$ cat config.mk
export PLATFORM = asap7
export DESIGN_NAME = ball_engine_flat
export DESIGN_NICKNAME = d
export VERILOG_FILES = /design/src/rtl/ball_engine_if.sv /design/src/rtl/ball_engine.sv /design/src/flat_wrapper.sv
export SDC_FILE = /design/constraint.sdc
export NUM_CORES = 1
export LEC_CHECK = 0
export ABC_AREA = 1
export BUFFER_PORTS_ARGS = -buffer_cell BUFx4_ASAP7_75t_R
export CORE_MARGIN = 1
export CORE_UTILIZATION = 65
export CORNER = BC
export DETAILED_ROUTE_END_ITERATION = 10
export PLACE_DENSITY = 0.95
export SETUP_SLACK_MARGIN = 30.0
export SYNTH_ARGS = -nofsm -noshare
export SYNTH_HDL_FRONTEND = slang
export SYNTH_SLANG_ARGS = --single-unit
$ cat constraint.sdc
# times in ps, capacitances in fF
create_clock -name clk -period 860 [get_ports clk]
set_input_delay 86 -clock clk [delete_from_list [all_inputs] [get_ports clk]]
set_output_delay 86 -clock clk [all_outputs]
set_load 5 [all_outputs]
$ cat src/rtl/ball_engine_if.sv
// Raster, paddle and serve inputs plus ball/event outputs of the ball engine.
// The master side drives the raster and control signals; the slave side is the engine.
interface ball_engine_if;
  logic [15:0] h_pos;
  logic [15:0] v_pos;
  logic [9:0]  paddle_x;
  logic        launch;
  logic [9:0]  ball_x;
  logic [9:0]  ball_y;
  logic        pixel_ball;
  logic        frame_tick;
  logic        hit;
  logic        miss;
  logic [1:0]  state;

  modport master (
    output h_pos, v_pos, paddle_x, launch,
    input  ball_x, ball_y, pixel_ball, frame_tick, hit, miss, state
  );

  modport slave (
    input  h_pos, v_pos, paddle_x, launch,
    output ball_x, ball_y, pixel_ball, frame_tick, hit, miss, state
  );
endinterface

$ cat src/rtl/ball_engine.sv
// Pong-style ball: serve/run/miss FSM updated once per frame, wall and paddle
// bounces, and a registered ball-pixel flag for the raster.
module ball_engine #(
  parameter int unsigned H_TOTAL     = 800,
  parameter int unsigned V_TOTAL     = 525,
  parameter int unsigned H_START     = 144,
  parameter int unsigned V_START     = 35,
  parameter int unsigned FIELD_W     = 640,
  parameter int unsigned FIELD_H     = 480,
  parameter int unsigned BALL        = 8,
  parameter int unsigned SPEED       = 2,
  parameter int unsigned PAD_W       = 64,
  parameter int unsigned PAD_Y       = 464,
  parameter int unsigned MISS_FRAMES = 60
) (
  input  logic          clk,
  input  logic          rst_n,
  ball_engine_if.slave  eng
);

  typedef enum logic [1:0] {SERVE = 2'd0, RUN = 2'd1, MISS = 2'd2} state_t;

  localparam logic [9:0] C_X0   = 10'((FIELD_W - BALL) / 2);
  localparam logic [9:0] C_Y0   = 10'((FIELD_H - BALL) / 2);
  localparam logic [9:0] C_XMAX = 10'(FIELD_W - BALL);
  localparam logic [9:0] C_YMAX = 10'(PAD_Y - BALL);
  localparam int unsigned CNT_W = (MISS_FRAMES > 1) ? $clog2(MISS_FRAMES) : 1;

  state_t             r_state;
  logic [9:0]         r_x, r_y;
  logic               r_dx, r_dy;      // 1 = moving right / down
  logic               r_launch;
  logic [CNT_W-1:0]   r_cnt;
  logic               r_pixel, r_frame_tick, r_hit, r_miss;

  logic               w_frame_end, w_bottom, w_overlap, w_pixel;
  logic [9:0]         w_nx, w_ny;
  logic               w_ndx, w_ndy;
  logic [10:0]        w_x_inc, w_y_inc;
  logic [15:0]        w_hrel, w_vrel;

  assign w_frame_end = (eng.h_pos == 16'(H_TOTAL - 1)) && (eng.v_pos == 16'(V_TOTAL - 1));
  assign w_x_inc     = {1'b0, r_x} + 11'(SPEED);
  assign w_y_inc     = {1'b0, r_y} + 11'(SPEED);
  assign w_bottom    = r_dy && (w_y_inc >= {1'b0, C_YMAX});
  assign w_overlap   = ({1'b0, r_x} + 11'(BALL) > {1'b0, eng.paddle_x}) &&
                       ({1'b0, r_x} < {1'b0, eng.paddle_x} + 11'(PAD_W));

  always_comb begin
    w_nx  = r_x;
    w_ndx = r_dx;
    w_ny  = r_y;
    w_ndy = r_dy;
    if (r_dx) begin
      if (w_x_inc >= {1'b0, C_XMAX}) begin
        w_nx  = C_XMAX;
        w_ndx = 1'b0;
      end else begin
        w_nx = w_x_inc[9:0];
      end
    end else if (r_x <= 10'(SPEED)) begin
      w_nx  = '0;
      w_ndx = 1'b1;
    end else begin
      w_nx = r_x - 10'(SPEED);
    end
    if (!r_dy) begin
      if (r_y <= 10'(SPEED)) begin
        w_ny  = '0;
        w_ndy = 1'b1;
      end else begin
        w_ny = r_y - 10'(SPEED);
      end
    end else if (w_bottom) begin
      w_ny  = C_YMAX;
      w_ndy = 1'b0;
    end else begin
      w_ny = w_y_inc[9:0];
    end
  end

  // Relative coordinates are only trusted once the raster is past the start offsets.
  assign w_hrel  = eng.h_pos - 16'(H_START);
  assign w_vrel  = eng.v_pos - 16'(V_START);
  assign w_pixel = (eng.h_pos >= 16'(H_START)) && (eng.v_pos >= 16'(V_START)) &&
                   (w_hrel >= {6'b0, r_x}) && (w_hrel <= {6'b0, r_x} + 16'(BALL - 1)) &&
                   (w_vrel >= {6'b0, r_y}) && (w_vrel <= {6'b0, r_y} + 16'(BALL - 1));

  always_ff @(posedge clk or negedge rst_n) begin
    if (!rst_n) begin
      r_state      <= SERVE;
      r_x          <= C_X0;
      r_y          <= C_Y0;
      r_dx         <= 1'b1;
      r_dy         <= 1'b0;
      r_launch     <= 1'b0;
      r_cnt        <= '0;
      r_pixel      <= 1'b0;
      r_frame_tick <= 1'b0;
      r_hit        <= 1'b0;
      r_miss       <= 1'b0;
    end else begin
      r_frame_tick <= w_frame_end;
      r_pixel      <= w_pixel;
      r_hit        <= 1'b0;
      r_miss       <= 1'b0;
      if ((r_state == SERVE) && eng.launch) r_launch <= 1'b1;
      if (w_frame_end) begin
        case (r_state)
          SERVE: if (r_launch || eng.launch) begin
            r_state  <= RUN;
            r_dx     <= 1'b1;
            r_dy     <= 1'b0;
            r_launch <= 1'b0;
          end
          RUN: if (w_bottom && !w_overlap) begin
            // A miss freezes x; only y snaps to the paddle row.
            r_state <= MISS;
            r_miss  <= 1'b1;
            r_y     <= C_YMAX;
          end else begin
            r_x   <= w_nx;
            r_dx  <= w_ndx;
            r_y   <= w_ny;
            r_dy  <= w_ndy;
            r_hit <= w_bottom;
          end
          MISS: if (r_cnt == CNT_W'(MISS_FRAMES - 1)) begin
            r_state <= SERVE;
            r_cnt   <= '0;
            r_x     <= C_X0;
            r_y     <= C_Y0;
            r_dx    <= 1'b1;
            r_dy    <= 1'b0;
          end else begin
            r_cnt <= r_cnt + 1'b1;
          end
          default: r_state <= SERVE;
        endcase
      end
    end
  end

  assign eng.ball_x     = r_x;
  assign eng.ball_y     = r_y;
  assign eng.pixel_ball = r_pixel;
  assign eng.frame_tick = r_frame_tick;
  assign eng.hit        = r_hit;
  assign eng.miss       = r_miss;
  assign eng.state      = r_state;

endmodule

$ cat src/flat_wrapper.sv
// flat-port wrapper written by rule: the top's interface ports become plain ports
module ball_engine_flat 
#(
  parameter int unsigned H_TOTAL     = 800,
  parameter int unsigned V_TOTAL     = 525,
  parameter int unsigned H_START     = 144,
  parameter int unsigned V_START     = 35,
  parameter int unsigned FIELD_W     = 640,
  parameter int unsigned FIELD_H     = 480,
  parameter int unsigned BALL        = 8,
  parameter int unsigned SPEED       = 2,
  parameter int unsigned PAD_W       = 64,
  parameter int unsigned PAD_Y       = 464,
  parameter int unsigned MISS_FRAMES = 60
)
  (clk, rst_n, eng_h_pos, eng_v_pos, eng_paddle_x, eng_launch, eng_ball_x, eng_ball_y, eng_pixel_ball, eng_frame_tick, eng_hit, eng_miss, eng_state);
  ball_engine_if eng_i ();
  input  logic clk;
  input  logic rst_n;
  input wire logic [$bits(eng_i.h_pos)-1:0] eng_h_pos;
  input wire logic [$bits(eng_i.v_pos)-1:0] eng_v_pos;
  input wire logic [$bits(eng_i.paddle_x)-1:0] eng_paddle_x;
  input wire logic [$bits(eng_i.launch)-1:0] eng_launch;
  output wire logic [$bits(eng_i.ball_x)-1:0] eng_ball_x;
  output wire logic [$bits(eng_i.ball_y)-1:0] eng_ball_y;
  output wire logic [$bits(eng_i.pixel_ball)-1:0] eng_pixel_ball;
  output wire logic [$bits(eng_i.frame_tick)-1:0] eng_frame_tick;
  output wire logic [$bits(eng_i.hit)-1:0] eng_hit;
  output wire logic [$bits(eng_i.miss)-1:0] eng_miss;
  output wire logic [$bits(eng_i.state)-1:0] eng_state;
  assign eng_i.h_pos = eng_h_pos;
  assign eng_i.v_pos = eng_v_pos;
  assign eng_i.paddle_x = eng_paddle_x;
  assign eng_i.launch = eng_launch;
  assign eng_ball_x = eng_i.ball_x;
  assign eng_ball_y = eng_i.ball_y;
  assign eng_pixel_ball = eng_i.pixel_ball;
  assign eng_frame_tick = eng_i.frame_tick;
  assign eng_hit = eng_i.hit;
  assign eng_miss = eng_i.miss;
  assign eng_state = eng_i.state;
  ball_engine #(.H_TOTAL(H_TOTAL), .V_TOTAL(V_TOTAL), .H_START(H_START), .V_START(V_START), .FIELD_W(FIELD_W), .FIELD_H(FIELD_H), .BALL(BALL), .SPEED(SPEED), .PAD_W(PAD_W), .PAD_Y(PAD_Y), .MISS_FRAMES(MISS_FRAMES)) u_core (.clk(clk), .rst_n(rst_n), .eng(eng_i));
endmodule
==> impl_metrics.py, run 1 <==
metrics = {
    "power_and_ir_drop": {
        "p_switching_uw": 45.69,
        "leakage_nw": 57.13,
        "combPwrFrac": 0.369,
        "p_per_area_nw_per_um2": 1500,
        "power.internal_uw": 77.30,
        "clkPwrFrac": 0.287,
        "ir_worst_vdd_uv": 746.0,
        "total_power_uw": 123.1,
        "seqPwrFrac": 0.345,
        "switching_share": 0.3713,
    },
    "clocking": {
        "cts.htree.levels": 2,
        "clock-sinks": 33,
        "tritoncts": "done",
        "insertion_delay_ps": 38,
        "post_cts_resized": 0,
        "cts_root_buf": "BUFx2",
        "clkTransAtPathRegs_ps": 25,
        "clockBufferDepth": 2,
        "cts_setup_buffers": 0,
        "cts_buffers": 5,
        "postCtsHoldBufs": 0,
    },
    "sta": {
        "period_needed_ps": 379.8,
        "min_period_over_period": 0.4417,
        "relSlewSlack": 0.5790,
        "max_freq_mhz": 2633,
        "hold_viol_final": 0,
        "setup_violations": 0,
        "skew_ps": 3.608,
        "fin_tns_setup_ps": 0,
        "final_max_slew_viol_count": 0,
        "tightest_slew_ps": 134.7,
        "rsz0062_at_grt": "false",
    },
    "yosys": {
        "yosysWarnings": 1,
        "yosys_register_bits": 33,
        "yosysSeqAreaShare": 0.1723,
        "synth_area_um2": 72.61,
        "synth_cells": 653,
        "synthArstFlopShare": 1.000,
        "ys_types": 37,
        "synth_area_per_cell_um2": 0.1112,
        "synth_ff_type": "DFFASRHQNx1",
    },
    "job": {
        "drv_cap": 0,
    },
    "critical_path": {
        "path_delay_family": "simple AND/OR/NAND/NOR gates",
        "critPathLaunchType": "register",
        "critical_path.slowest_cell": "DFFASRHQNx1",
        "cp.depth": 13,
        "reg2reg_depth": 13,
        "cp-end-kind": "register",
        "critPathMaxFanout": 16,
        "crit_chain": "NOR2x2 > NAND2x2 > NOR2x1 > INVx2 > AOI21x1 > AOI21x1 > NAND2x2 > NOR3x1 > NOR2x1 > AOI21x1 > AOI21x1 > NAND2x1 > OAI21x1",
        "crit_top_cell": "AOI21x1",
        "critPathBufInv": 1,
        "critPathMaxStageDelay_ps": 87,
        "required_ps": 895,
        "setup.worst_path.class": "reg -> reg",
        "arrival_ps": 415,
    },
    "grt": {
        "grt_pass1_wl_um": 2517,
        "grt_usage": 0.1163,
        "grt_overflow": 0,
        "grt_pass1_vias": 5591,
        "grt_max_degree": 34,
    },
    "detailed_routing": {
        "vias": 5765,
        "m3_length_um": 832,
        "routedWlPerCell_um": 1.863,
        "dr.pass1.iters": 4,
        "drt-m2-wl_um": 490,
        "wl_m4_um": 138,
        "drc": 0,
        "wl_um": 1518,
        "ant_nets": 0,
        "vias_per_cell": 7.074,
        "highest_layer": "M5",
        "drt_iter0_markers": 85,
    },
    "min_path": {
        "worstHoldPathCells": 1,
        "hold_path.class": "reg -> reg",
    },
    "placement": {
        "io_buffers": 68,
        "gp_congestion": 0.5927,
        "dp_hpwl_um": 1300,
        "dp.cells": 807,
    },
    "cells_and_area": {
        "finalNonFillerCells": 815,
        "utilization": 0.7591,
        "layout_commonest_cell": "INVx1",
        "area_delta_synth_final_pct": 12.95,
        "fillers": 515,
        "nets": 783,
        "insertedDiodeCount": 0,
        "drive_gt1_frac": 0.2693,
        "final_cell_mix": "111 x INVx1, 76 x NOR2x1, 70 x NAND2x1",
    },
    "floorplanning": {
        "die_x_um": 12.57,
        "io_pins": 71,
        "core_area_um2": 108.0,
        "die_h_um": 12.57,
        "die_area_um2": 158.0,
        "row_count": 38,
        "start_util": 0.6721,
    },
    "outcome": {
        "run_status": "complete, no violations",
    },
}
-- through the flow --
step	setup WS, ps	cell area (um^2)	hold slack (ps)
5_1_grt	466.8	82.01	45.09
6_report	480.2	82.01	43.78
4_1_cts	485.5	82.01	43.68
3_5_place_dp	483.6	81.31	43.56
2_1_floorplan	542.6	74.05	41.31
3_3_place_gp	492.4	81.31	42.85
-- path summary, 6_finish.rpt --
check	startpoint	to	slack [ps]
max	u_core.eng.ball_x[4]	u_core.eng.ball_x[3]	480
min	u_core.r_cnt[3]	u_core.r_cnt[3]	44
max reg2reg	u_core.eng.ball_x[4]	u_core.eng.ball_x[3]	480
min reg2reg	u_core.r_cnt[3]	u_core.r_cnt[3]	44
max in group asynchronous	rst_n	u_core.eng.ball_x[8]	761
min in group asynchronous	rst_n	u_core.eng.ball_y[4]	56
-- state kept, by name (all words and copies together), names as in the netlist --
register / flops
u_core.eng.ball_x: 9
u_core.eng.ball_y: 9
u_core.r_cnt: 6
u_core.eng.state: 2
u_core.eng.frame_tick: 1
u_core.eng.hit: 1
u_core.eng.miss: 1
u_core.eng.pixel_ball: 1
u_core.r_dx: 1
u_core.r_dy: 1
u_core.r_launch: 1
-- worst reg2reg max path: stages, from the launching register on --
cell         delay (ps)
DFFASRHQNx1          87
NOR2x2               43
NAND2x2              37
NOR2x1               20
INVx2                11
AOI21x1              10
AOI21x1              17
NAND2x2              12
NOR3x1               11
NOR2x1               11
AOI21x1              20
AOI21x1              52
NAND2x1              33
OAI21x1              12
-- routing by layer --
metal | vias up | global-route usage
M1 | 2255 | -
M4 | 68 | 0.01824
M6 | 0 | 0
M7 | - | 0
M3 | 368 | 0.2674
M5 | 0 | 0.03028
M2 | 3074 | 0.2416
-- cell type report --
| class | count | area, um^2 | area share |
|---|---|---|---|
| inverter | 115 | 5.088 | 0.06204 |
| tap | 76 | 2.216 | 0.02702 |
| clock buffer | 6 | 0.5395 | 0.006578 |
| sequential | 33 | 12.51 | 0.1525 |
| timing repair buffer | 68 | 6.940 | 0.08462 |
| multi-input combinational | 480 | 53.03 | 0.6466 |
| clock inverter | 2 | 0.1604 | 0.001956 |
| tie | 35 | 1.531 | 0.01867 |
-- cells by family after synthesis --
| group | after synthesis | synth area share |
|---|---|---|
| compound gates | 154 | 0.2428 |
| xor+xnor | 59 | 0.1303 |
| fa+ha+maj | 6 | 0.01084 |
| buf+inv | 138 | 0.09618 |
| flops | 33 | 0.1723 |
| other cells | 2 | 0.001205 |
| simple gates | 261 | 0.3464 |
-- power groups by stage --
stage                     Clock [mW]  Sequential, mW  Combinational [mW]
after floorplan                    0          0.0439              0.0322
after global placement             0          0.0439              0.0444
after detailed placement           0          0.0439              0.0451
after CTS                     0.0354          0.0424              0.0453
after global routing          0.0371          0.0424              0.0475
final                         0.0353          0.0424              0.0453
-- synth_stat cells (9+ instances only) --
cell	count	area, um^2
DFFASRHQNx1	33	12.51
XOR2x2	51	8.179
AND4x1	9	0.9185
NAND3x1	17	2.726
OA21x2	12	1.225
NAND2x1	70	6.124
BUFx2	16	1.166
OR2x2	10	0.8748
NOR2x1	76	6.648
AND2x2	22	1.925
AO22x1	9	1.181
INVx1	111	4.855
OR4x1	9	0.9185
AO21x1	28	2.449
AOI21x1	30	3.499
OAI21x1	57	6.648
AND3x1	29	2.537
(Power assumes the default switching activity.)
==> inputs of run 2 (changes only) <==
--- a/config.mk
+++ b/config.mk
@@ -8,10 +8,10 @@
 export ABC_AREA = 1
 export BUFFER_PORTS_ARGS = -buffer_cell BUFx4_ASAP7_75t_R
 export CORE_MARGIN = 1
-export CORE_UTILIZATION = 65
+export CORE_UTILIZATION = 60
 export CORNER = BC
 export DETAILED_ROUTE_END_ITERATION = 10
-export PLACE_DENSITY = 0.95
+export PLACE_DENSITY = 0.91
 export SETUP_SLACK_MARGIN = 30.0
 export SYNTH_ARGS = -nofsm -noshare
 export SYNTH_HDL_FRONTEND = slang
==> constraint.sdc (replaced) <==
# times in ps, capacitances in fF
create_clock -name clk -period 380 [get_ports clk]
set_input_delay 38 -clock clk [delete_from_list [all_inputs] [get_ports clk]]
set_output_delay 38 -clock clk [all_outputs]
set_load 5 [all_outputs]
==> impl_metrics.py, run 2 (synthesis gave the netlist of run 1 again) <==
metrics = {
    "min_path": {
        "hold_path.class": "in -> async",
    },
    "cells_and_area": {
        "insertedDiodeCount": 0,
        "fillers": 593,
        "drive_gt1_frac": 0.2761,
        "finalNonFillerCells": 826,
        "area_delta_synth_final_pct": 14.22,
        "layout_commonest_cell": "INVx1",
        "utilization": 0.7005,
        "seq_area_um2": 12.51,
        "nets": 790,
        "final_cell_mix": "111 x INVx1, 76 x NOR2x1, 73 x BUFx4",
        "multi_input_area_um2": 53.03,
    },
    "detailed_routing": {
        "ant_nets": 0,
        "wl_um": 1525,
        "drt_iter0_markers": 110,
        "vias": 5779,
        "vias_per_cell": 6.996,
        "drc": 0,
        "dr.pass1.iters": 4,
        "routedWlPerCell_um": 1.846,
    },
    "critical_path": {
        "critPathLaunchType": "register",
        "path_delay_family": "simple AND/OR/NAND/NOR gates",
        "cp.depth": 14,
        "cp-end-kind": "register",
        "critPathMaxFanout": 16,
        "reg2reg_depth": 14,
        "crit_top_cell": "AOI21x1",
        "required_ps": 416,
        "setup.worst_path.class": "reg -> reg",
        "crit_chain": "NOR2x2 > NAND2x2 > NOR2x1 > INVx2 > AOI21x1 > AOI21x1 > NAND2x2 > NOR3x1 > NOR2x1 > AOI21x1 > AOI21x1 > BUFx3 > NAND2x1 > OAI21x1",
        "critPathMaxStageDelay_ps": 70,
        "critical_path.slowest_cell": "DFFASRHQNx1",
        "critPathBufInv": 2,
        "arrival_ps": 354,
    },
    "clocking": {
        "cts_setup_buffers": 0,
        "clockBufferDepth": 2,
        "cts_root_buf": "BUFx4",
        "cts_buffers": 5,
        "cts.htree.levels": 2,
        "tritoncts": "done",
        "clock-sinks": 33,
        "post_cts_resized": 0,
        "insertion_delay_ps": 42,
        "postCtsHoldBufs": 0,
        "clkTransAtPathRegs_ps": 16,
    },
    "power_and_ir_drop": {
        "total_power_uw": 298.9,
        "ir_worst_vdd_uv": 2022,
        "p_per_area_nw_per_um2": 3605,
        "leakage_nw": 58.14,
    },
    "grt": {
        "grt_overflow": 0,
        "use_m4": 0.02034,
        "m3_usage": 0.2581,
        "grt_pass1_wl_um": 2515,
        "grt_pass1_vias": 5502,
        "grt-busiest-layer": "M3",
        "grt_util_m2": 0.2426,
        "grt_usage": 0.1130,
        "grt_max_degree": 34,
    },
    "placement": {
        "gp_congestion": 0.6084,
        "post-place-ws_ps": 68.13,
        "io_buffers": 68,
        "dp.cells": 818,
        "dp_hpwl_um": 1304,
    },
    "sta": {
        "relSlewSlack": 0.7123,
        "final_max_slew_viol_count": 0,
        "fin_ws_ps": 62.56,
        "min_period_over_period": 0.8354,
        "hold_viol_final": 0,
        "fin_tns_setup_ps": 0,
        "rsz0062_at_grt": "false",
        "tightest_slew_ps": 92.06,
        "max_freq_mhz": 3150,
        "period_needed_ps": 317.4,
        "skew_ps": 2.598,
        "setup_violations": 0,
    },
    "floorplanning": {
        "start_util": 0.6133,
        "die_area_um2": 169.0,
        "die_x_um": 13,
        "core_area_um2": 118.4,
        "row_count": 40,
        "die_h_um": 13,
        "io_pins": 71,
    },
    "outcome": {
        "run_status": "complete, no violations",
    },
    "job": {
        "drv_cap": 0,
    },
}
-- run 2: cell types whose count changed in the layout (fill, tap and decap cells not counted) --
cell / delta
BUFx3: +7
BUFx2: -5
BUFx4: +5
BUFx12: +1
BUFx8: -1
INVx3: +1
INVx4: -1
-- run 2: worst register-to-register path, stage delays in order (launching register included) --
cell and delay (ps):
DFFASRHQNx1 70, NOR2x2 27, NAND2x2 30, NOR2x1 19, INVx2 11, AOI21x1 10, AOI21x1 17, NAND2x2 12
NOR3x1 11, NOR2x1 10, AOI21x1 20, AOI21x1 11, BUFx3 30, NAND2x1 24, OAI21x1 11
-- run 2: final timing paths --
path	start	endpoint	slack (ps)
min in group clk	eng_launch	u_core.eng.state[0]	16
min reg2reg	u_core.r_cnt[5]	u_core.r_cnt[5]	44
min	rst_n	u_core.r_cnt[0]	5
max	u_core.eng.ball_x[6]	u_core.eng.ball_x[5]	63
max in group asynchronous	rst_n	u_core.eng.ball_x[3]	331
max reg2reg	u_core.eng.ball_x[6]	u_core.eng.ball_x[5]	63
-- run 2: layout make-up --
type / instances / area share
tie: 35 / 0.01846
sequential: 33 / 0.1508
clock inverter: 2 / 0.001758
multi-input combinational: 480 / 0.6394
clock buffer: 6 / 0.008966
inverter: 115 / 0.06136
tap: 80 / 0.02813
timing repair buffer: 75 / 0.09107
-- run 2: power breakdown --
group	leakage (nW)	switching (mW)	total (mW)	internal [mW]
Combinational	53.5	0.0560	0.102	0.0463
Clock	0.707	0.0482	0.100	0.0519
Sequential	3.93	0.000000145	0.0965	0.0965
Total	58.1	0.104	0.299	0.195
-- run 2: per-layer routing --
layer	routed length (um)	part of all wire
M4	168	0.11
M5	52	0.034
M3	833	0.55
M2	469	0.31
M7	0	0
M6	0	0
-- run 2: through the flow --
step | hold WS [ps] | area, um^2
2_1_floorplan | 12.21 | 74.05
3_3_place_gp | 42.45 | 82.04
3_5_place_dp | 43.49 | 82.04
4_1_cts | 8.230 | 82.93
5_1_grt | 6.350 | 82.93
6_report | 5.488 | 82.93
==> inputs of run 3 (changes only) <==
--- a/config.mk
+++ b/config.mk
@@ -5,7 +5,7 @@
 export SDC_FILE = /design/constraint.sdc
 export NUM_CORES = 1
 export LEC_CHECK = 0
-export ABC_AREA = 1
+export ABC_AREA = 0
 export BUFFER_PORTS_ARGS = -buffer_cell BUFx4_ASAP7_75t_R
 export CORE_MARGIN = 1
 export CORE_UTILIZATION = 60
==> constraint.sdc (replaced) <==
# times in ps, capacitances in fF
create_clock -name clk -period 320 [get_ports clk]
set_input_delay 32 -clock clk [delete_from_list [all_inputs] [get_ports clk]]
set_output_delay 32 -clock clk [all_outputs]
set_load 5 [all_outputs]
==> impl_metrics.py, run 3 <==
metrics = {
    "sta": {
        "setup_violations": 0,
        "hold_viol_final": 0,
        "min_period_over_period": 0.9020,
        "final_max_slew_viol_count": 0,
        "skew_ps": 3.253,
        "fin_tns_setup_ps": 0,
        "relSlewSlack": 0.7605,
        "rsz0062_at_grt": "true",
        "tightest_slew_ps": 76.64,
        "max_freq_mhz": 3465,
        "period_needed_ps": 288.6,
    },
    "yosys": {
        "yosysMostFrequentCell": "AO21x1",
        "synth_common_cells": "66 x AO21x1, 62 x INVx1, 41 x BUFx2",
        "synthAdderAreaFrac": 0.02478,
        "synth_area_per_cell_um2": 0.1132,
        "synthSimpleGateAreaFrac": 0.2855,
        "yosys_register_bits": 33,
        "synth_area_um2": 68.83,
        "yosysWarnings": 1,
        "synth_ff_type": "DFFASRHQNx1",
        "synthArstFlopShare": 1.000,
        "synthXorXnorAreaFrac": 0.09786,
        "synth_comb_area_leader": "compound AO/OA/AOI/OAI gates",
        "ys_types": 39,
        "yosysSeqAreaShare": 0.1817,
        "post-synth-top-area-cell": "DFFASRHQNx1",
        "synth.area.top_cells": "DFFASRHQNx1 18%, AO21x1 8.4%, XNOR2x2 7.7%",
        "synth_compound_area_frac": 0.3171,
        "synth_cells": 608,
        "synth_top_area_share": 0.1817,
    },
    "floorplanning": {
        "io_pins": 71,
        "die_h_um": 12.71,
        "die_x_um": 12.71,
        "start_util": 0.6145,
        "core_area_um2": 112.0,
        "row_count": 39,
        "die_area_um2": 161.5,
    },
    "clocking": {
        "clkTransAtPathRegs_ps": 17,
        "clockBufferDepth": 2,
        "clock-sinks": 33,
        "cts_buffers": 5,
        "tritoncts": "done",
        "cts.htree.levels": 2,
        "cts_root_buf": "BUFx4",
        "insertion_delay_ps": 42,
    },
    "detailed_routing": {
        "dr.pass1.iters": 4,
        "vias_per_cell": 7.683,
        "drt_iter0_markers": 251,
        "routedWlPerCell_um": 1.903,
        "drc": 0,
        "ant_nets": 0,
        "vias": 5993,
        "wl_um": 1484,
    },
    "grt": {
        "grt_pass1_vias": 5400,
        "grt_pass1_wl_um": 2453,
        "grt_max_degree": 34,
        "grt_usage": 0.1102,
        "grt_overflow": 0,
    },
    "power_and_ir_drop": {
        "ir_worst_vdd_uv": 2613,
        "clkPwrFrac": 0.321,
        "p_per_area_nw_per_um2": 4272,
        "p_switching_uw": 109.4,
        "switching_share": 0.3208,
        "leakage_nw": 57.50,
        "combPwrFrac": 0.356,
        "power.internal_uw": 231.4,
        "seqPwrFrac": 0.323,
    },
    "critical_path": {
        "crit_chain": "BUFx6f > OR2x2 > OR4x1 > OA211x2 > AO21x1 > AOI22x1 > OA211x2 > OA21x2 > AND4x1 > AO21x1",
        "arrival_ps": 317,
        "critPathLaunchType": "register",
        "critical_path.slowest_cell": "DFFASRHQNx1",
        "critPathMaxFanout": 18,
        "cp-end-kind": "register",
        "required_ps": 349,
        "critPathMaxStageDelay_ps": 46,
        "setup.worst_path.class": "reg -> reg",
    },
    "cells_and_area": {
        "area_delta_synth_final_pct": 15.91,
        "final_area_um2": 79.78,
        "utilization": 0.7122,
        "drive_gt1_frac": 0.3917,
        "nets": 746,
        "insertedDiodeCount": 0,
        "layout_commonest_cell": "BUFx4",
        "final_cell_mix": "73 x BUFx4, 66 x AO21x1, 60 x INVx1",
        "fillers": 562,
    },
    "placement": {
        "dp_hpwl_um": 1179,
        "place_area_um2": 77.61,
        "gp_congestion": 0.6085,
        "io_buffers": 68,
    },
    "min_path": {
        "hold_path.class": "in -> async",
    },
    "outcome": {
        "run_status": "complete, no violations",
    },
    "job": {
        "drv_cap": 0,
    },
}
==> run 3: changes by cell type after synthesis, moves of 25 or more <==
cell and delta:
OA21x2 +27, XOR2x2 -42, NAND2x1 -36, NOR2x1 -51, XNOR2x2 +25, AO21x1 +38
OAI21x1 -37, OR3x1 +39, INVx1 -49, BUFx2 +25
==> run 3: logic make-up after synthesis <==
kind of cell | Yosys count
compound gates | 196
xor+xnor | 42
fa+ha+maj | 13
buf+inv | 108
flops | 33
other cells | 2
simple gates | 214
==> run 3: cell type report <==
class	instances	area, um^2	area share
Clock inverter	1	0.07290	0.0009137
Timing Repair Buffer	98	9.842	0.1234
Sequential cell	33	12.51	0.1568
Clock buffer	7	0.7582	0.009503
Tie cell	35	1.531	0.01919
Inverter	62	2.741	0.03436
Multi-Input combinational cell	466	50.05	0.6274
Tap cell	78	2.274	0.02851
==> run 3: path summary, 6_finish.rpt <==
| path | start | to | slack (ps) | cells past startpoint |
|---|---|---|---|---|
| worst max-delay path | u_core.eng.ball_x[3] | u_core.eng.ball_x[1] | 31 | 10 |
| worst min-delay path | rst_n | u_core.r_cnt[4] | 11 | 2 |
| worst max register to register | u_core.eng.ball_x[3] | u_core.eng.ball_x[1] | 31 | 10 |
| worst min register to register | u_core.r_cnt[4] | u_core.r_cnt[4] | 49 | 1 |
| max in group asynchronous | rst_n | u_core.eng.ball_x[2] | 265 | 2 |
| min in group clk | eng_launch | u_core.r_launch | 24 | 3 |
==> run 3: power by group through the flow <==
stage | Sequential [mW] | Clock, mW | Combinational (mW)
finish | 0.110 | 0.109 | 0.121
CTS | 0.110 | 0.109 | 0.120
floorplan | 0.113 | 0 | 0.0878
global route | 0.110 | 0.114 | 0.126
global placement | 0.113 | 0 | 0.118
detailed placement | 0.113 | 0 | 0.119
==> run 3: timing repair <==
item	CTS	global route
pin swaps	1	1
endpoints found under the hold margin	0	3
setup endpoints to repair	5	8
cloned	1	0
setup buffers	4	6
gates resized for setup	3	9
hold buffers	0	1
==> run 3: worst max-delay path: cells and delay by family, from the launching register on <==
family | cells | cell delay [ps]
buffers and inverters | 1 | 22
DFF | 1 | 46
AOI/OAI and AO/OA | 6 | 132
and+or+nand+nor | 3 | 73
==> run 3: through the flow <==
step	hold WS, ps	cells	setup WS (ps)	total power [mW]
floorplan	6.208	641	36.72	0.2010
global placement	45.60	760	31.08	0.2308
detailed placement	44.93	760	27.68	0.2324
CTS	1.039	773	30.52	0.3386
global route	11.43	780	26.61	0.3504
finish	11.08	780	31.37	0.3408
==> run 3: metal layers <==
layer / vias to the layer above / GRT usage / routed length, um
M6: 0 / 0 / 0
M2: 3145 / 0.2575 / 507
M7: - / 0 / 0
M5: 0 / 0.03303 / 57
M1: 2313 / - / -
M3: 464 / 0.2235 / 735
M4: 71 / 0.02368 / 183
